## config.mk

```make
export PLATFORM = asap7
export DESIGN_NAME = pipe_vr
export DESIGN_NICKNAME = d
export VERILOG_FILES = /design/src/rtl/pipe_pkg.sv /design/src/rtl/pipe_vr_slice.sv /design/src/rtl/pipe_vr.sv
export SDC_FILE = /design/constraint.sdc
export NUM_CORES = 1
export LEC_CHECK = 0
export BUFFER_PORTS_ARGS = -buffer_cell BUFx2_ASAP7_75t_R
export CORE_MARGIN = 0.75
export CORE_UTILIZATION = 45
export CORNER = BC
export DETAILED_ROUTE_END_ITERATION = 10
export HOLD_SLACK_MARGIN = 8.0
export PLACE_DENSITY = 0.75
export SYNTH_ARGS = -nofsm -noshare
export SYNTH_HDL_FRONTEND = slang
export SYNTH_HIERARCHICAL = 1
export SYNTH_MINIMUM_KEEP_SIZE = 0
export SYNTH_SLANG_ARGS = --single-unit
```

## constraint.sdc

```tcl
# times in ps, capacitances in fF
create_clock -name clk -period 520 [get_ports clk]
set_input_delay 130 -clock clk [delete_from_list [all_inputs] [get_ports clk]]
set_output_delay 130 -clock clk [all_outputs]
set_load 2 [all_outputs]
```

## src/rtl/pipe_pkg.sv

```systemverilog
// Shared types and sizing helpers for the pipe_vr valid/ready pipeline.
package pipe_pkg;

    typedef enum logic [1:0] {SK_EMPTY, SK_ONE, SK_TWO} skid_state_t;
    typedef enum logic {RG_EMPTY, RG_FULL} reg_state_t;

    // Occupancy counter width: holds 0..slots*depth inclusive.
    function automatic int count_width(input int depth, input int reg_ready);
        return $clog2(((reg_ready != 0) ? 2 : 1) * depth + 1);
    endfunction

endpackage

```

## src/rtl/pipe_vr_slice.sv

```systemverilog
// One pipeline stage: either a 2-entry skid buffer with registered ready,
// or a single register with combinational ready pass-through.
module pipe_vr_slice
    import pipe_pkg::*;
#(
    parameter int WIDTH     = 8,
    parameter int REG_READY = 1
) (
    input  logic             clk,
    input  logic             reset,
    input  logic [WIDTH-1:0] up_data,
    input  logic             up_valid,
    output logic             up_ready,
    output logic [WIDTH-1:0] dn_data,
    output logic             dn_valid,
    input  logic             dn_ready
);

    logic up_xfer;
    logic dn_xfer;

    assign up_xfer = up_valid & up_ready;
    assign dn_xfer = dn_valid & dn_ready;

    if (REG_READY != 0) begin : g_skid
        skid_state_t      state;
        skid_state_t      state_nxt;
        logic [WIDTH-1:0] main_p0;
        logic [WIDTH-1:0] skid_p0;
        logic             ready_q;

        always_comb begin
            state_nxt = state;
            case (state)
                SK_EMPTY: if (up_xfer) state_nxt = SK_ONE;
                SK_ONE: begin
                    if (up_xfer && !dn_xfer)      state_nxt = SK_TWO;
                    else if (!up_xfer && dn_xfer) state_nxt = SK_EMPTY;
                end
                SK_TWO:   if (dn_xfer) state_nxt = SK_ONE;
                default:  state_nxt = SK_EMPTY;
            endcase
        end

        // Ready is a flop computed from the next state, so it never sees dn_ready combinationally.
        always_ff @(posedge clk) begin
            if (reset) begin
                state   <= SK_EMPTY;
                ready_q <= 1'b1;
            end else begin
                state   <= state_nxt;
                ready_q <= (state_nxt != SK_TWO);
            end
        end

        always_ff @(posedge clk) begin
            case (state)
                SK_EMPTY: if (up_xfer) main_p0 <= up_data;
                SK_ONE: begin
                    if (up_xfer && dn_xfer) main_p0 <= up_data;
                    else if (up_xfer)       skid_p0 <= up_data;
                end
                SK_TWO:   if (dn_xfer) main_p0 <= skid_p0;
                default: ;
            endcase
        end

        assign up_ready = ready_q;
        assign dn_valid = (state != SK_EMPTY);
        assign dn_data  = main_p0;
    end else begin : g_simple
        reg_state_t       state;
        logic [WIDTH-1:0] data_p0;

        always_ff @(posedge clk) begin
            if (reset)        state <= RG_EMPTY;
            else if (up_xfer) state <= RG_FULL;
            else if (dn_xfer) state <= RG_EMPTY;
        end

        always_ff @(posedge clk) begin
            if (up_xfer) data_p0 <= up_data;
        end

        assign up_ready = (state == RG_EMPTY) | dn_ready;
        assign dn_valid = (state == RG_FULL);
        assign dn_data  = data_p0;
    end

endmodule

```

## src/rtl/pipe_vr.sv

```systemverilog
// Parametrised valid/ready pipeline: DEPTH slices in series plus an occupancy counter.
module pipe_vr
    import pipe_pkg::*;
#(
    parameter  int WIDTH     = 8,
    parameter  int DEPTH     = 2,
    parameter  int REG_READY = 1,
    localparam int CW        = count_width(DEPTH, REG_READY)
) (
    input  logic             clk,
    input  logic             reset,
    input  logic [WIDTH-1:0] i_data,
    input  logic             i_valid,
    output logic             i_ready,
    output logic [WIDTH-1:0] o_data,
    output logic             o_valid,
    input  logic             o_ready,
    output logic [CW-1:0]    count
);

    for (genvar k = 0; k < DEPTH; k++) begin : g_stage
        logic [WIDTH-1:0] up_data;
        logic             up_valid;
        logic             up_ready;
        logic [WIDTH-1:0] dn_data;
        logic             dn_valid;
        logic             dn_ready;

        if (k == 0) begin : g_head
            assign up_data  = i_data;
            assign up_valid = i_valid;
        end else begin : g_link
            assign up_data  = g_stage[k-1].dn_data;
            assign up_valid = g_stage[k-1].dn_valid;
        end

        if (k == DEPTH - 1) begin : g_tail
            assign dn_ready = o_ready;
        end else begin : g_next
            assign dn_ready = g_stage[k+1].up_ready;
        end

        pipe_vr_slice #(
            .WIDTH    (WIDTH),
            .REG_READY(REG_READY)
        ) u_slice (
            .clk     (clk),
            .reset   (reset),
            .up_data (up_data),
            .up_valid(up_valid),
            .up_ready(up_ready),
            .dn_data (dn_data),
            .dn_valid(dn_valid),
            .dn_ready(dn_ready)
        );
    end

    assign i_ready = g_stage[0].up_ready;
    assign o_data  = g_stage[DEPTH-1].dn_data;
    assign o_valid = g_stage[DEPTH-1].dn_valid;

    logic in_xfer;
    logic out_xfer;

    assign in_xfer  = i_valid & i_ready;
    assign out_xfer = o_valid & o_ready;

    // Occupancy tracked by its own up/down counter rather than summing slice states.
    always_ff @(posedge clk) begin
        if (reset)                     count <= '0;
        else if (in_xfer && !out_xfer) count <= count + CW'(1);
        else if (!in_xfer && out_xfer) count <= count - CW'(1);
    end

endmodule
```

## asap7_excerpts/config.mk

```make
# Excerpt of asap7/config.mk
# The design's config.mk overrides what is set with ?=.
export DONT_USE_CELLS          = *x1p*_ASAP7* *xp*_ASAP7*
export DONT_USE_CELLS          += SDF* ICG*
export IO_PLACER_H             ?= M4
export IO_PLACER_V             ?= M5
export PLACE_DENSITY ?= 0.60
export MIN_ROUTING_LAYER       ?= M2
export MIN_CLK_ROUTING_LAYER   ?= M4
export MAX_ROUTING_LAYER       ?= M7
```

## asap7_excerpts/tech.lef

```lef
# Excerpt of asap7/lef/asap7_tech_1x_201209.lef
LAYER M1
  TYPE ROUTING ;
  DIRECTION VERTICAL ;
  PITCH 0.036 ;
  WIDTH 0.018 ;
END M1
LAYER M2
  TYPE ROUTING ;
  DIRECTION HORIZONTAL ;
  WIDTH 0.018 ;
  PITCH 0.045 0.036 ;
END M2
LAYER M3
  TYPE ROUTING ;
  DIRECTION VERTICAL ;
  PITCH 0.036 ;
  WIDTH 0.018 ;
END M3
LAYER M4
  TYPE ROUTING ;
  DIRECTION HORIZONTAL ;
  PITCH 0.048 ;
  WIDTH 0.024 ;
END M4
LAYER M5
  TYPE ROUTING ;
  DIRECTION VERTICAL ;
  PITCH 0.048 ;
  WIDTH 0.024 ;
END M5
LAYER M6
  TYPE ROUTING ;
  DIRECTION HORIZONTAL ;
  PITCH 0.064 ;
  WIDTH 0.032 ;
END M6
LAYER M7
  TYPE ROUTING ;
  DIRECTION VERTICAL ;
  PITCH 0.064 ;
  WIDTH 0.032 ;
  TYPE ROUTING ;
  DIRECTION VERTICAL ;
END M7
# Excerpt of asap7/lef/asap7sc7p5t_28_R_1x_220121a.lef
SITE asap7sc7p5t
  CLASS CORE ;
  SIZE 0.054 BY 0.270 ;
END asap7sc7p5t
```

## asap7_excerpts/setRC.tcl

```tcl
# Excerpt of asap7/setRC.tcl
# Resistance in kohm and capacitance in fF, per um of wire. Final timing uses extracted values instead.
set_layer_rc -layer M2 -resistance 4.62311E-02 -capacitance 1.84542E-01
set_layer_rc -layer M3 -resistance 3.63251E-02 -capacitance 1.53955E-01
set_layer_rc -layer M4 -resistance 2.03083E-02 -capacitance 1.89434E-01
set_layer_rc -layer M5 -resistance 1.93005E-02 -capacitance 1.71593E-01
set_layer_rc -layer M6 -resistance 1.18619E-02 -capacitance 1.76146E-01
set_layer_rc -layer M7 -resistance 1.25311E-02 -capacitance 1.47030E-01
set_wire_rc -signal -resistance 3.23151E-02 -capacitance 1.73323E-01
set_wire_rc -clock -resistance 5.13971E-02 -capacitance 1.44549E-01
```

## asap7_excerpts/cells.lib

```liberty
/* Excerpt of the cell library that the flow read, with its values unchanged. It holds, for a
   selection of cell families, the type with the most total area after synthesis of run 1. Some
   cells of the worst setup path after layout of run 1 are included. Some of that path's arcs have
   their delay table, in full. Units and nominal conditions, the same in each file, are given once.
   Other cells, attributes and tables are omitted. */
/* asap7/lib/NLDM/asap7sc7p5t_INVBUF_RVT_FF_nldm_220122.lib.gz */
library (asap7sc7p5t_INVBUF_RVT_FF_nldm_211120) {
  delay_model : table_lookup;
  capacitive_load_unit (1,ff);
  leakage_power_unit : "1pW";
  time_unit : "1ps";
  voltage_unit : "1V";
  nom_temperature : 0;
  nom_voltage : 0.77;
  operating_conditions (PVT_0P77V_0C) {
    process : 1;
    temperature : 0;
    voltage : 0.77;
  }
  lu_table_template (delay_template_7x7_x1) {
    variable_1 : input_net_transition;
    variable_2 : total_output_net_capacitance;
  }
  cell (BUFx2_ASAP7_75t_R) {
    area : 0.0729;
    pin (Y) {
      direction : output;
      function : "A";
      timing () {
        related_pin : "A";
        timing_sense : positive_unate;
        timing_type : combinational;
        cell_rise (delay_template_7x7_x1) {
          index_1 ("5, 10, 20, 40, 80, 160, 320");
          index_2 ("1.44, 2.88, 5.76, 11.52, 23.04, 46.08, 92.16");
          values ( \
            "12.833, 15.1458, 19.2469, 27.0069, 42.2618, 72.6543, 133.354", \
            "14.375, 16.6819, 20.7855, 28.5441, 43.7948, 74.1835, 134.892", \
            "17.1077, 19.4002, 23.4934, 31.2509, 46.5124, 76.8973, 137.61", \
            "20.8177, 23.184, 27.2907, 35.1222, 50.3904, 80.7705, 141.482", \
            "25.6039, 28.1015, 32.3042, 40.0777, 55.4388, 85.8452, 146.558", \
            "31.6728, 34.398, 38.8072, 46.5747, 61.8341, 92.0182, 152.527", \
            "38.4882, 41.6179, 46.4592, 54.3858, 69.8277, 100.137, 160.306" \
          );
        }
      }
    }
    pin (A) {
      direction : input;
      capacitance : 0.577042;
    }
  }
  cell (INVx1_ASAP7_75t_R) {
    area : 0.04374;
    leakage_power () {
      value : 32.6162;
    }
    pin (Y) {
      direction : output;
      function : "!A";
    }
    pin (A) {
      direction : input;
      capacitance : 0.683716;
    }
  }
}
/* asap7/lib/NLDM/asap7sc7p5t_OA_RVT_FF_nldm_211120.lib.gz */
library (asap7sc7p5t_OA_RVT_FF_nldm_211120) {
  cell (OA21x2_ASAP7_75t_R) {
    area : 0.10206;
    leakage_power () {
      value : 118.393;
    }
    pin (Y) {
      direction : output;
      function : "(A1 * B) + (A2 * B)";
    }
    pin (A1) {
      direction : input;
      capacitance : 0.618357;
    }
    pin (A2) {
      direction : input;
      capacitance : 0.64849;
    }
    pin (B) {
      direction : input;
      capacitance : 0.636321;
    }
  }
}
/* asap7/lib/NLDM/asap7sc7p5t_SIMPLE_RVT_FF_nldm_211120.lib.gz */
library (asap7sc7p5t_SIMPLE_RVT_FF_nldm_250407) {
  lu_table_template (delay_template_7x7) {
    variable_1 : input_net_transition;
    variable_2 : total_output_net_capacitance;
  }
  cell (NAND2x1_ASAP7_75t_R) {
    area : 0.08748;
    cell_leakage_power : 73.0228;
    leakage_power () {
      value : 73.0228;
    }
    pin (Y) {
      direction : output;
      function : "(!A) + (!B)";
      timing () {
        related_pin : "A";
        timing_sense : negative_unate;
        timing_type : combinational;
        cell_rise (delay_template_7x7) {
          index_1 ("5, 10, 20, 40, 80, 160, 320");
          index_2 ("0.72, 1.44, 2.88, 5.76, 11.52, 23.04, 46.08");
          values ( \
            "7.75494, 9.7572, 13.6493, 21.2951, 36.4812, 66.7706, 127.311", \
            "9.39398, 11.4082, 15.3268, 23.0008, 38.2052, 68.507, 129.047", \
            "12.2943, 14.6909, 18.764, 26.4519, 41.6977, 72.0438, 132.584", \
            "16.4925, 19.5726, 24.8797, 33.49, 48.736, 79.0879, 139.679", \
            "22.6271, 26.6672, 33.6571, 44.9163, 62.784, 93.2773, 153.858", \
            "31.9254, 37.2873, 46.4897, 61.2265, 84.8613, 121.191, 182.38", \
            "47.13, 54.009, 65.6682, 85.2453, 116.418, 164.373, 238.201" \
          );
        }
      }
    }
    pin (A) {
      direction : input;
      capacitance : 1.07898;
    }
    pin (B) {
      direction : input;
      capacitance : 1.08055;
    }
  }
  cell (OR4x1_ASAP7_75t_R) {
    area : 0.10206;
    cell_leakage_power : 68.2901;
    leakage_power () {
      value : 68.2901;
    }
    pin (Y) {
      direction : output;
      function : "(A) + (B) + (C) + (D)";
    }
    pin (A) {
      direction : input;
      capacitance : 0.65693;
    }
    pin (B) {
      direction : input;
      capacitance : 0.613645;
    }
    pin (C) {
      direction : input;
      capacitance : 0.612334;
    }
    pin (D) {
      direction : input;
      capacitance : 0.630443;
    }
  }
}
/* asap7/lib/NLDM/asap7sc7p5t_SEQ_RVT_FF_nldm_220123.lib */
library (asap7sc7p5t_SEQ_RVT_FF_nldm_220123) {
  cell (DFFHQNx1_ASAP7_75t_R) {
    area : 0.2916;
    leakage_power () {
      value : 150.698;
    }
    pin (QN) {
      direction : output;
      function : "IQN";
    }
    pin (CLK) {
      direction : input;
      capacitance : 0.52201;
    }
    pin (D) {
      direction : input;
      capacitance : 0.62135;
    }
    ff (IQN,IQNN) {
      clocked_on : "CLK";
      next_state : "!D";
    }
  }
}
```

== Word-level counts from Yosys, hierarchy flattened ==
Index checks and enable logic that the tools add are counted.

* Register bits: 41
* Output and inout port bits: 13
* Word-level logic and storage cells: 70

* $add $sub $neg: 2
* Equality and inequality tests: 12
* Multiplexer cells: 20
* Bitwise logic cells: 5
* Reductions and logical operators: 22

{| class="wikitable"
|+ Operators with widths
! kind !! number
|-
| $mux W8 || 6
|-
| $pmux W8 S3 || 2
|-
| $mux W2 || 8
|-
| $pmux W2 S3 || 2
|-
| $logic_and A1 B1 Y1 || 8
|-
| $ne A2 B1 Y1 const B || 4
|-
| $ne A2 B2 Y1 const B || 4
|-
| $reduce_and A4 Y1 || 2
|-
| $mux W3 || 2
|-
| $reduce_and A3 Y1 || 2
|-
| $reduce_bool A2 Y1 || 3
|-
| $reduce_bool A3 Y1 || 2
|-
| $eq A2 B1 Y1 const B || 2
|-
| $eq A2 B2 Y1 const B || 2
|-
| $logic_not A2 Y1 || 2
|-
| $add A3 B1 Y3 const B || 1
|-
| $and A1 B1 Y1 || 3
|-
| $logic_not A1 Y1 || 3
|-
| $sub A3 B1 Y3 const B || 1
|-
| $not A1 Y1 || 2
|}

== Longest topological paths before layout ==
Gate-level depths: netlist of run 1.

* Word-level depth: 8
* Gate-level depth with buffers: 8
* Depth with buffers taken out: 7

== Cells and area by module ==
The synthesis of run 1 kept the hierarchy.

{| class="wikitable"
|+ By module, submodules not included
! module !! instances !! cells each !! area an instance (um^2)
|-
| pipe_vr_slice || 2 || 111 || 13.807
|-
| pipe_vr || 1 || 22 || 2.945
|}

== Worst setup path before layout of run 1 ==
Ideal clock, no wire load.

* Path type: input to register
* Start: input port o_ready
* End: register count[2]
* Arrival time: 236.7 ps
* Slack: 268.0 ps
* Stages: 6
* Cell sequence: AND2x4 -> OR2x4 -> FAx1 -> NOR3x1 -> OR3x1 -> AOI21x1

* Cells in the longest elaborated chain, start to end: 4
* Elaborated cells on any way between the ends: 6

{| class="wikitable"
|+ RTL lines
! what !! RTL line !! RTL
|-
| start, declared || pipe_vr.sv:17 || <nowiki>input logic o_ready,</nowiki>
|-
| $and A1 B1 Y1 (*) || pipe_vr.sv:66 || <nowiki>assign out_xfer = o_valid & o_ready;</nowiki>
|-
| $logic_not A1 Y1 || pipe_vr.sv:71 || <nowiki>else if (in_xfer && !out_xfer) count <= count + CW'(1);</nowiki>
|-
| $logic_and A1 B1 Y1 || pipe_vr.sv:71 ||
|-
| $mux W3 or $reduce_bool A2 Y1 (tied branches) || - ||
|-
| end signal, assigned || pipe_vr.sv:71 ||
|-
| end signal, assigned || pipe_vr.sv:72 || <nowiki>else if (!in_xfer && out_xfer) count <= count - CW'(1);</nowiki>
|-
| end, declared || pipe_vr.sv:18 || <nowiki>output logic [CW-1:0] count</nowiki>
|}

Mark *: on every way between the ends. The rest lies on a longest branch, timed or not.
A chain may end at the register's enable or synchronous reset.

== Final worst setup path of run 1 ==
* Start: register g_stage[1].u_slice.g_skid.state[0]
* End: output port o_valid

* Cells in the longest elaborated chain, start to end: 1

{| class="wikitable"
|+ RTL lines
! what !! RTL line !! RTL
|-
| start, declared || pipe_vr_slice.sv:26 || <nowiki>skid_state_t state;</nowiki>
|-
| start signal, assigned || pipe_vr_slice.sv:51 || <nowiki>state <= state_nxt;</nowiki>
|-
| $reduce_bool A2 Y1 || pipe_vr_slice.sv:69 || <nowiki>assign dn_valid = (state != SK_EMPTY);</nowiki>
|-
| end, declared || pipe_vr.sv:16 || <nowiki>output logic o_valid,</nowiki>
|}

Every way passes these cells.

== Use of the excerpt's cells after synthesis of run 1 ==
{| class="wikitable"
|+ Instances and area
! cell !! number !! total area (um^2)
|-
| DFFHQNx1 || 41 || 11.956
|-
| OA21x2 || 36 || 3.674
|-
| INVx1 || 42 || 1.837
|-
| NAND2x1 || 21 || 1.837
|-
| OR4x1 || 18 || 1.837
|-
| BUFx2 || 6 || 0.437
|-
| types not in the excerpt (25) || 80 || 8.981
|-
| all cells || 244 || 30.560
|}

== Cell delays on the worst setup path of the routed design of run 1 ==
With extracted wires. A load is pins plus wire; the timer also models wire resistance, so a delay can differ from the table's value at that load.

* Path type: register to output
* Clock arrival at the launching flip-flop: 39.6 ps

{| class="wikitable"
|+ Arc by arc
! cell !! pins !! edge in and out !! wire delay to the input (ps) !! input slew (ps) !! fanout !! load capacitance (fF) !! arc delay (ps)
|-
| DFFHQNx1 || CLK->QN || rise->fall || 0.0 || 28.5 || 15 || 12.35 || 71.7
|-
| NAND2x1 || A->Y || fall->rise || 2.3 || 73.7 || 2 || 1.98 || 28.0
|-
| BUFx2 || A->Y || rise->rise || 0.2 || 30.7 || 1 || 2.13 || 20.1
|}

* Arrival time: 162.1 ps
* Required time: 390.0 ps
* Slack: 227.9 ps

==> flow_summary.toml, run 1 <==
[synthesis]
yosys-top-cells-area = "DFFHQNx1 (39%), OA21x2 (12%), INVx1 (6.0%)"
yosys.cell_types.count = 31
yosysSeqAreaShare = 0.391
synth_top_cell_by_area = "DFFHQNx1"
yosys_warnings = 34
syn_avg_cell_area_um2 = 0.125
synth_fp_nets = 257
synth_area_um2 = 30.6
synth-seq-cells = 41
synthCells = 244
synth_top_area_frac = 0.391

[floorplan]
die_x_um = 9.74
dieArea_um2 = 94.9
initial_core_util = 0.460
die_h_um = 9.74
io_pins = 25
rows = 30
core_um2 = 66.5

[place]
gp_congestion = 0.519
port_buffers = 24
dp_hpwl_um = 296

[clock_network]
ctsHoldBuffers = 0
cts_setup_buffers = 0
path_clk_slew_ps = 29
cts_buffer_depth = 2
clock_sinks = 41
clock_latency_ps = 40
cts_resized = 0
cts_buffers = 5
htreeDepth = 2
cts_tree = "done"
cts_root_buf = "BUFx2"

[setup_path]
critPathCaptureType = "output port"
crit_arrival_ps = 162
path_max_fanout = 15
slowest_stage = "DFFHQNx1"
critPathKind = "reg2out"
required_ps = 390
r2r_slack_ps = 277
cp_slowest_stage_delay_ps = 72
path_cells = "NAND2x1, BUFx2"
crit_path_start_kind = "flip-flop"

[grt]
grt-ovfl-total = 0
grt_pass1_vias = 1811
grt_max_degree = 17
grt_pass1_wl_um = 694
grtUsageTotal = 0.0523

[status]
outcome = "completed"

[sta]
tightest_slew_ps = 101
rsz0062_at_grt = "no"
hold_viol_final = 0
holdWs_ps = 43.3
period_share = 0.562
setup_viol = 0
slew_viol_final = 0
final.setup_skew_ps = 3.55
setup_tns_ps = 0
min_period_ps = 292
fmax_ghz = 3.42
maxSlewHeadroom = 0.685

[route]
vias = 1865
viasPerCell = 5.83
drt_first_pass_iters = 2
drc = 0
wire_per_inst_um = 1.21
routed_wl_um = 388
drt_iter0_drc = 44
ant_nets = 0

[final_layout]
nNetsFinal = 272
layout-drive-gt1-share = 0.327
antenna_cells = 0
syn_to_final_growth_pct = 7.92

[power_and_ir_drop]
p_per_area_nw_per_um2 = 10400
p_leak_uw = 0.0194
ir_worst_vdd_mv = 2.03

[run]
maxCapViolCount = 0

[hold_path]
hold_path_class = "reg2reg"
## worst max-delay path, delay by kind of cell (launching register included)
kind	cells	cell delay, ps
flip-flops	1	72
AND/OR/NAND/NOR	1	28
buffers and inverters	1	20
## stage by stage
step / total power [uW] / instances / worst slack [ps] / area (um^2) / util
final: 343 / 320 / 228 / 33.0 / 0.496
after global routing: 353 / 320 / 220 / 33.0 / 0.496
after CTS: 345 / 320 / 228 / 33.0 / 0.496
after detailed placement: 275 / 312 / 234 / 32.2 / 0.484
after global placement: 274 / 312 / 237 / 32.2 / 0.484
after floorplan: 261 / 244 / 268 / 30.6 / -
## registers in the layout (all words and copies together), names as in the netlist
register / cells
g_stage.u_slice/g_skid.state: 4
g_stage.u_slice/dn_data: 16
g_stage.u_slice/up_ready: 2
count: 3
g_stage.u_slice/g_skid.skid_p0: 16
## per-layer routing
| layer | global-route usage | vias to the layer above | routed length (um) |
|---|---|---|---|
| M1 | - | 831 | - |
| M2 | 0.116 | 956 | 178 |
| M3 | 0.102 | 64 | 177 |
| M4 | 0.0190 | 14 | 24 |
| M5 | 0.0181 | 0 | 8 |
| M6 | 0 | 0 | 0 |
| M7 | 0 | - | 0 |
## report_power, final
group,switching (uW),internal [uW]
Sequential,15.3,158
Combinational,42.3,54.2
Clock,40.9,32.4
## cell type report
type,instances,area [um^2]
timing repair buffer,24,1.75
inverter,45,2.01
clock inverter,1,0.102
fill,347,33.5
multi-input combinational,142,14.7
sequential,41,12.0
tap,60,1.75
clock buffer,7,0.714
## cells in the mapped netlist
cell / n
AOI211x1: 2
AND2x2: 3
INVx2: 3
BUFx2: 6
OR3x1: 3
AND3x1: 20
NOR3x1: 3
FAx1: 1
AO21x1: 16
AOI21x1: 1
OR4x1: 18
OR5x1: 2
AND4x2: 2
BUFx12f: 2
BUFx3: 4
XOR2x1: 1
AND2x4: 1
INVx1: 42
OR2x2: 2
NAND2x1: 21
BUFx6f: 4
DFFHQNx1: 41
NAND2x2: 1
OA211x2: 1
AND4x1: 2
OAI21x1: 1
NOR3x2: 2
XNOR2x1: 1
OR2x4: 1
OA21x2: 36
AND3x2: 1
## kinds of logic after synthesis
logic type / count (synthesis) / synth area share
AOI/OAI and AO/OA: 57 / 0.189
xor gates and xnor gates: 2 / 0.0115
adders and majority gates: 1 / 0.00668
buffers and inverters: 61 / 0.128
DFF: 41 / 0.391
and+or+nand+nor: 82 / 0.274
## worst paths after layout
| check | from | to | depth (start not counted) |
|---|---|---|---|
| min | count[2] | count[2] | 2 |
| max reg2reg | g_stage[0].u_slice/g_skid.state[0] | g_stage[1].u_slice/g_skid.skid_p0[5] | 5 |
| min reg2reg | count[2] | count[2] | 2 |
| max | g_stage[1].u_slice/g_skid.state[0] | o_valid | 2 |
## cell usage in the layout, fill, tap and decap left out, drive strengths merged
| cell type | instances |
|---|---|
| INV | 46 |
| OA211 | 1 |
| BUF | 31 |
| AOI21 | 1 |
| AND3 | 21 |
| DFFHQN | 41 |
| NAND2 | 22 |
| OR5 | 2 |
| XOR2 | 1 |
| OAI21 | 1 |
| FA | 1 |
| XNOR2 | 1 |
| OR3 | 3 |
| AO21 | 16 |
| NOR3 | 5 |
| OR4 | 18 |
| OA21 | 36 |
| AND4 | 4 |
| OR2 | 3 |
| AND2 | 4 |
| AOI211 | 2 |
(Power assumes the default switching activity.)
==> run 2: changes to the inputs <==
--- a/config.mk
+++ b/config.mk
@@ -5,13 +5,14 @@
 export SDC_FILE = /design/constraint.sdc
 export NUM_CORES = 1
 export LEC_CHECK = 0
+export ABC_AREA = 1
 export BUFFER_PORTS_ARGS = -buffer_cell BUFx2_ASAP7_75t_R
 export CORE_MARGIN = 0.75
 export CORE_UTILIZATION = 45
 export CORNER = BC
 export DETAILED_ROUTE_END_ITERATION = 10
 export HOLD_SLACK_MARGIN = 8.0
-export PLACE_DENSITY = 0.75
+export PLACE_DENSITY = 0.78
 export SYNTH_ARGS = -nofsm -noshare
 export SYNTH_HDL_FRONTEND = slang
 export SYNTH_HIERARCHICAL = 1
==> constraint.sdc (replaced) <==
# times in ps, capacitances in fF
create_clock -name clk -period 250 [get_ports clk]
set_input_delay 62.5 -clock clk [delete_from_list [all_inputs] [get_ports clk]]
set_output_delay 62.5 -clock clk [all_outputs]
set_load 2 [all_outputs]
==> run 2 against run 1 <==
Design area up 15%. Largest power group unchanged. Largest cell class unchanged. Highest routed layer unchanged. Setup slack lost 180 ps. Total power increased by 79%. Combinational power rose by 77%.
==> flow_summary.toml, run 2 <==
[status]
outcome = "completed"

[grt]
grtUsageTotal = 0.0541
grt_max_degree = 18
grt_pass1_vias = 1828
grt-ovfl-total = 0
grt_pass1_wl_um = 738

[final_layout]
layout.cells.most_common_list = "NAND2x1 (72), INVx1 (45), DFFHQNx1 (41)"
antenna_cells = 0
layout-drive-gt1-share = 0.180
regArea_um2 = 12.0
final_core_util = 0.503
multiInputGateArea_um2 = 19.7
final_common_cell = "NAND2x1"
nNetsFinal = 324
syn_to_final_growth_pct = 10.2
nFillCells = 393

[route]
viasPerCell = 5.04
vias = 1889
ant_nets = 0
drt_first_pass_iters = 3
drt_iter0_drc = 11
drc = 0
wire_per_inst_um = 1.06
routed_wl_um = 396

[synthesis]
synthCells = 285
ys.flop_type = "DFFHQNx1"
yosys-top-cells-area = "DFFHQNx1 (35%), NAND2x1 (18%), NOR2x1 (10%)"
syn_avg_cell_area_um2 = 0.121
yosysMostFrequentCell = "NAND2x1"
synth_area_um2 = 34.5
synth_top_cell_by_area = "DFFHQNx1"
synth_common_cells = "NAND2x1 (72), INVx1 (45), DFFHQNx1 (41)"
yosys_warnings = 34
yosysSeqAreaShare = 0.346
synth_fp_nets = 298
async_flop_share = 0
yosys.cell_types.count = 20
synth_top_area_frac = 0.346
synth-seq-cells = 41

[clock_network]
clock_sinks = 41
htreeDepth = 2
ctsHoldBuffers = 0
cts_resized = 0
cts_root_buf = "BUFx2"
cts_tree = "done"
cts_setup_buffers = 0
clock_latency_ps = 38
cts_buffer_depth = 2
cts_buffers = 5
path_clk_slew_ps = 25

[setup_path]
crit_arrival_ps = 141
rr_worst_depth = 9
path_max_fanout = 5
required_ps = 188
r2r_end = "count[2]"
crit_start = "g_stage[1].u_slice/g_skid.state[0]"
crit_path_start_kind = "flip-flop"
critPathCaptureType = "output port"
r2r_slack_ps = 58
regToRegStartpoint = "g_stage[1].u_slice/g_skid.state[0]"
critPathKind = "reg2out"

[hold_path]
min_to = "g_stage[1].u_slice/g_skid.state[0]"
hold_depth = 2
hold_path_class = "in2reg"
hold_start = "reset"

[floorplan]
dieArea_um2 = 105
rows = 32
die_h_um = 10.3
initial_core_util = 0.457
die_x_um = 10.3
io_pins = 25
core_um2 = 75.6

[power_and_ir_drop]
ir_worst_vdd_mv = 3.67
clockPowerShare = 0.193
p_sw_frac = 0.319
share_seq_of_total_power = 0.529
p_per_area_nw_per_um2 = 16100
p_leak_uw = 0.0229
combPwrFrac = 0.278
netSwitchingPower_uw = 195
p_int_uw = 418

[sta]
slew_viol_final = 0
min_period_ps = 203
setup_tns_ps = 0
hold_viol_final = 0
setup_viol = 0
final.setup_skew_ps = 2.87
maxSlewHeadroom = 0.638
tightest_slew_ps = 116
period_share = 0.812
rsz0062_at_grt = "no"
fmax_ghz = 4.92

[place]
port_buffers = 24
gp_congestion = 0.556
dp_hpwl_um = 327

[run]
maxCapViolCount = 0
-- run 2: cell types whose count changed after synthesis, sizes merged, moves of 18 or more --
cell   change
OR4       -18
NAND2     +58
AND3      -21
OA21      -32
AOI21     +19
NOR2      +45
-- run 2: critical path, stage by stage, from the launching register on --
cell      delay, ps
DFFHQNx1         55
NAND2x1          26
BUFx2            21
-- run 2: final cells by class --
class	instances	area share
flip-flops and latches	41	0.314
multi-input cells	190	0.517
repair buffers	25	0.0483
inverters	48	0.0567
well taps	64	0.0490
clock buffers	7	0.0146
-- run 2: layer usage --
layer  global-route usage  wire, um  vias up
M7                      0         0        -
M6                      0         0        0
M5                 0.0241        13        0
M4                 0.0159        20       16
M3                  0.104       182       52
M2                  0.120       179      914
M1                      -         -      907
-- run 2: logic make-up (layout without fill, tap and decap cells) --
logic type	count (synthesis)	after routing	synth area share
fa+ha+maj	1	1	0.00591
buf+inv	54	80	0.0836
flops	41	41	0.346
xor+xnor	3	3	0.0144
compound gates	43	43	0.130
simple gates	143	143	0.420
-- run 2: metrics by stage --
step / power, uW / cell area, um^2 / hold slack [ps] / worst slack [ps] / instances
5_1_grt: 636 / 38.1 / 37.7 / 40.9 / 375
3_5_place_dp: 506 / 37.5 / 42.6 / 42.8 / 368
3_3_place_gp: 503 / 37.5 / 42.4 / 45.8 / 368
4_1_cts: 618 / 38.1 / 38.2 / 46.1 / 375
2_1_floorplan: 477 / 34.5 / 41.6 / 56.3 / 285
6_report: 613 / 38.1 / 39.4 / 46.9 / 375
-- run 2: how the worst max path moves through the flow --
stage / slack (ps) / to
after floorplan: 56 / count[2]
after global placement: 46 / count[2]
after detailed placement: 43 / count[2]
after CTS: 46 / o_valid
after global routing: 41 / o_valid
final: 47 / o_valid
-- run 2: power by group through the flow --
stage	sequential (uW)	combinational [uW]	clock, uW
2_1_floorplan	333	144	0
3_3_place_gp	334	169	0
3_5_place_dp	334	172	0
4_1_cts	325	172	121
5_1_grt	327	181	128
6_report	324	171	118
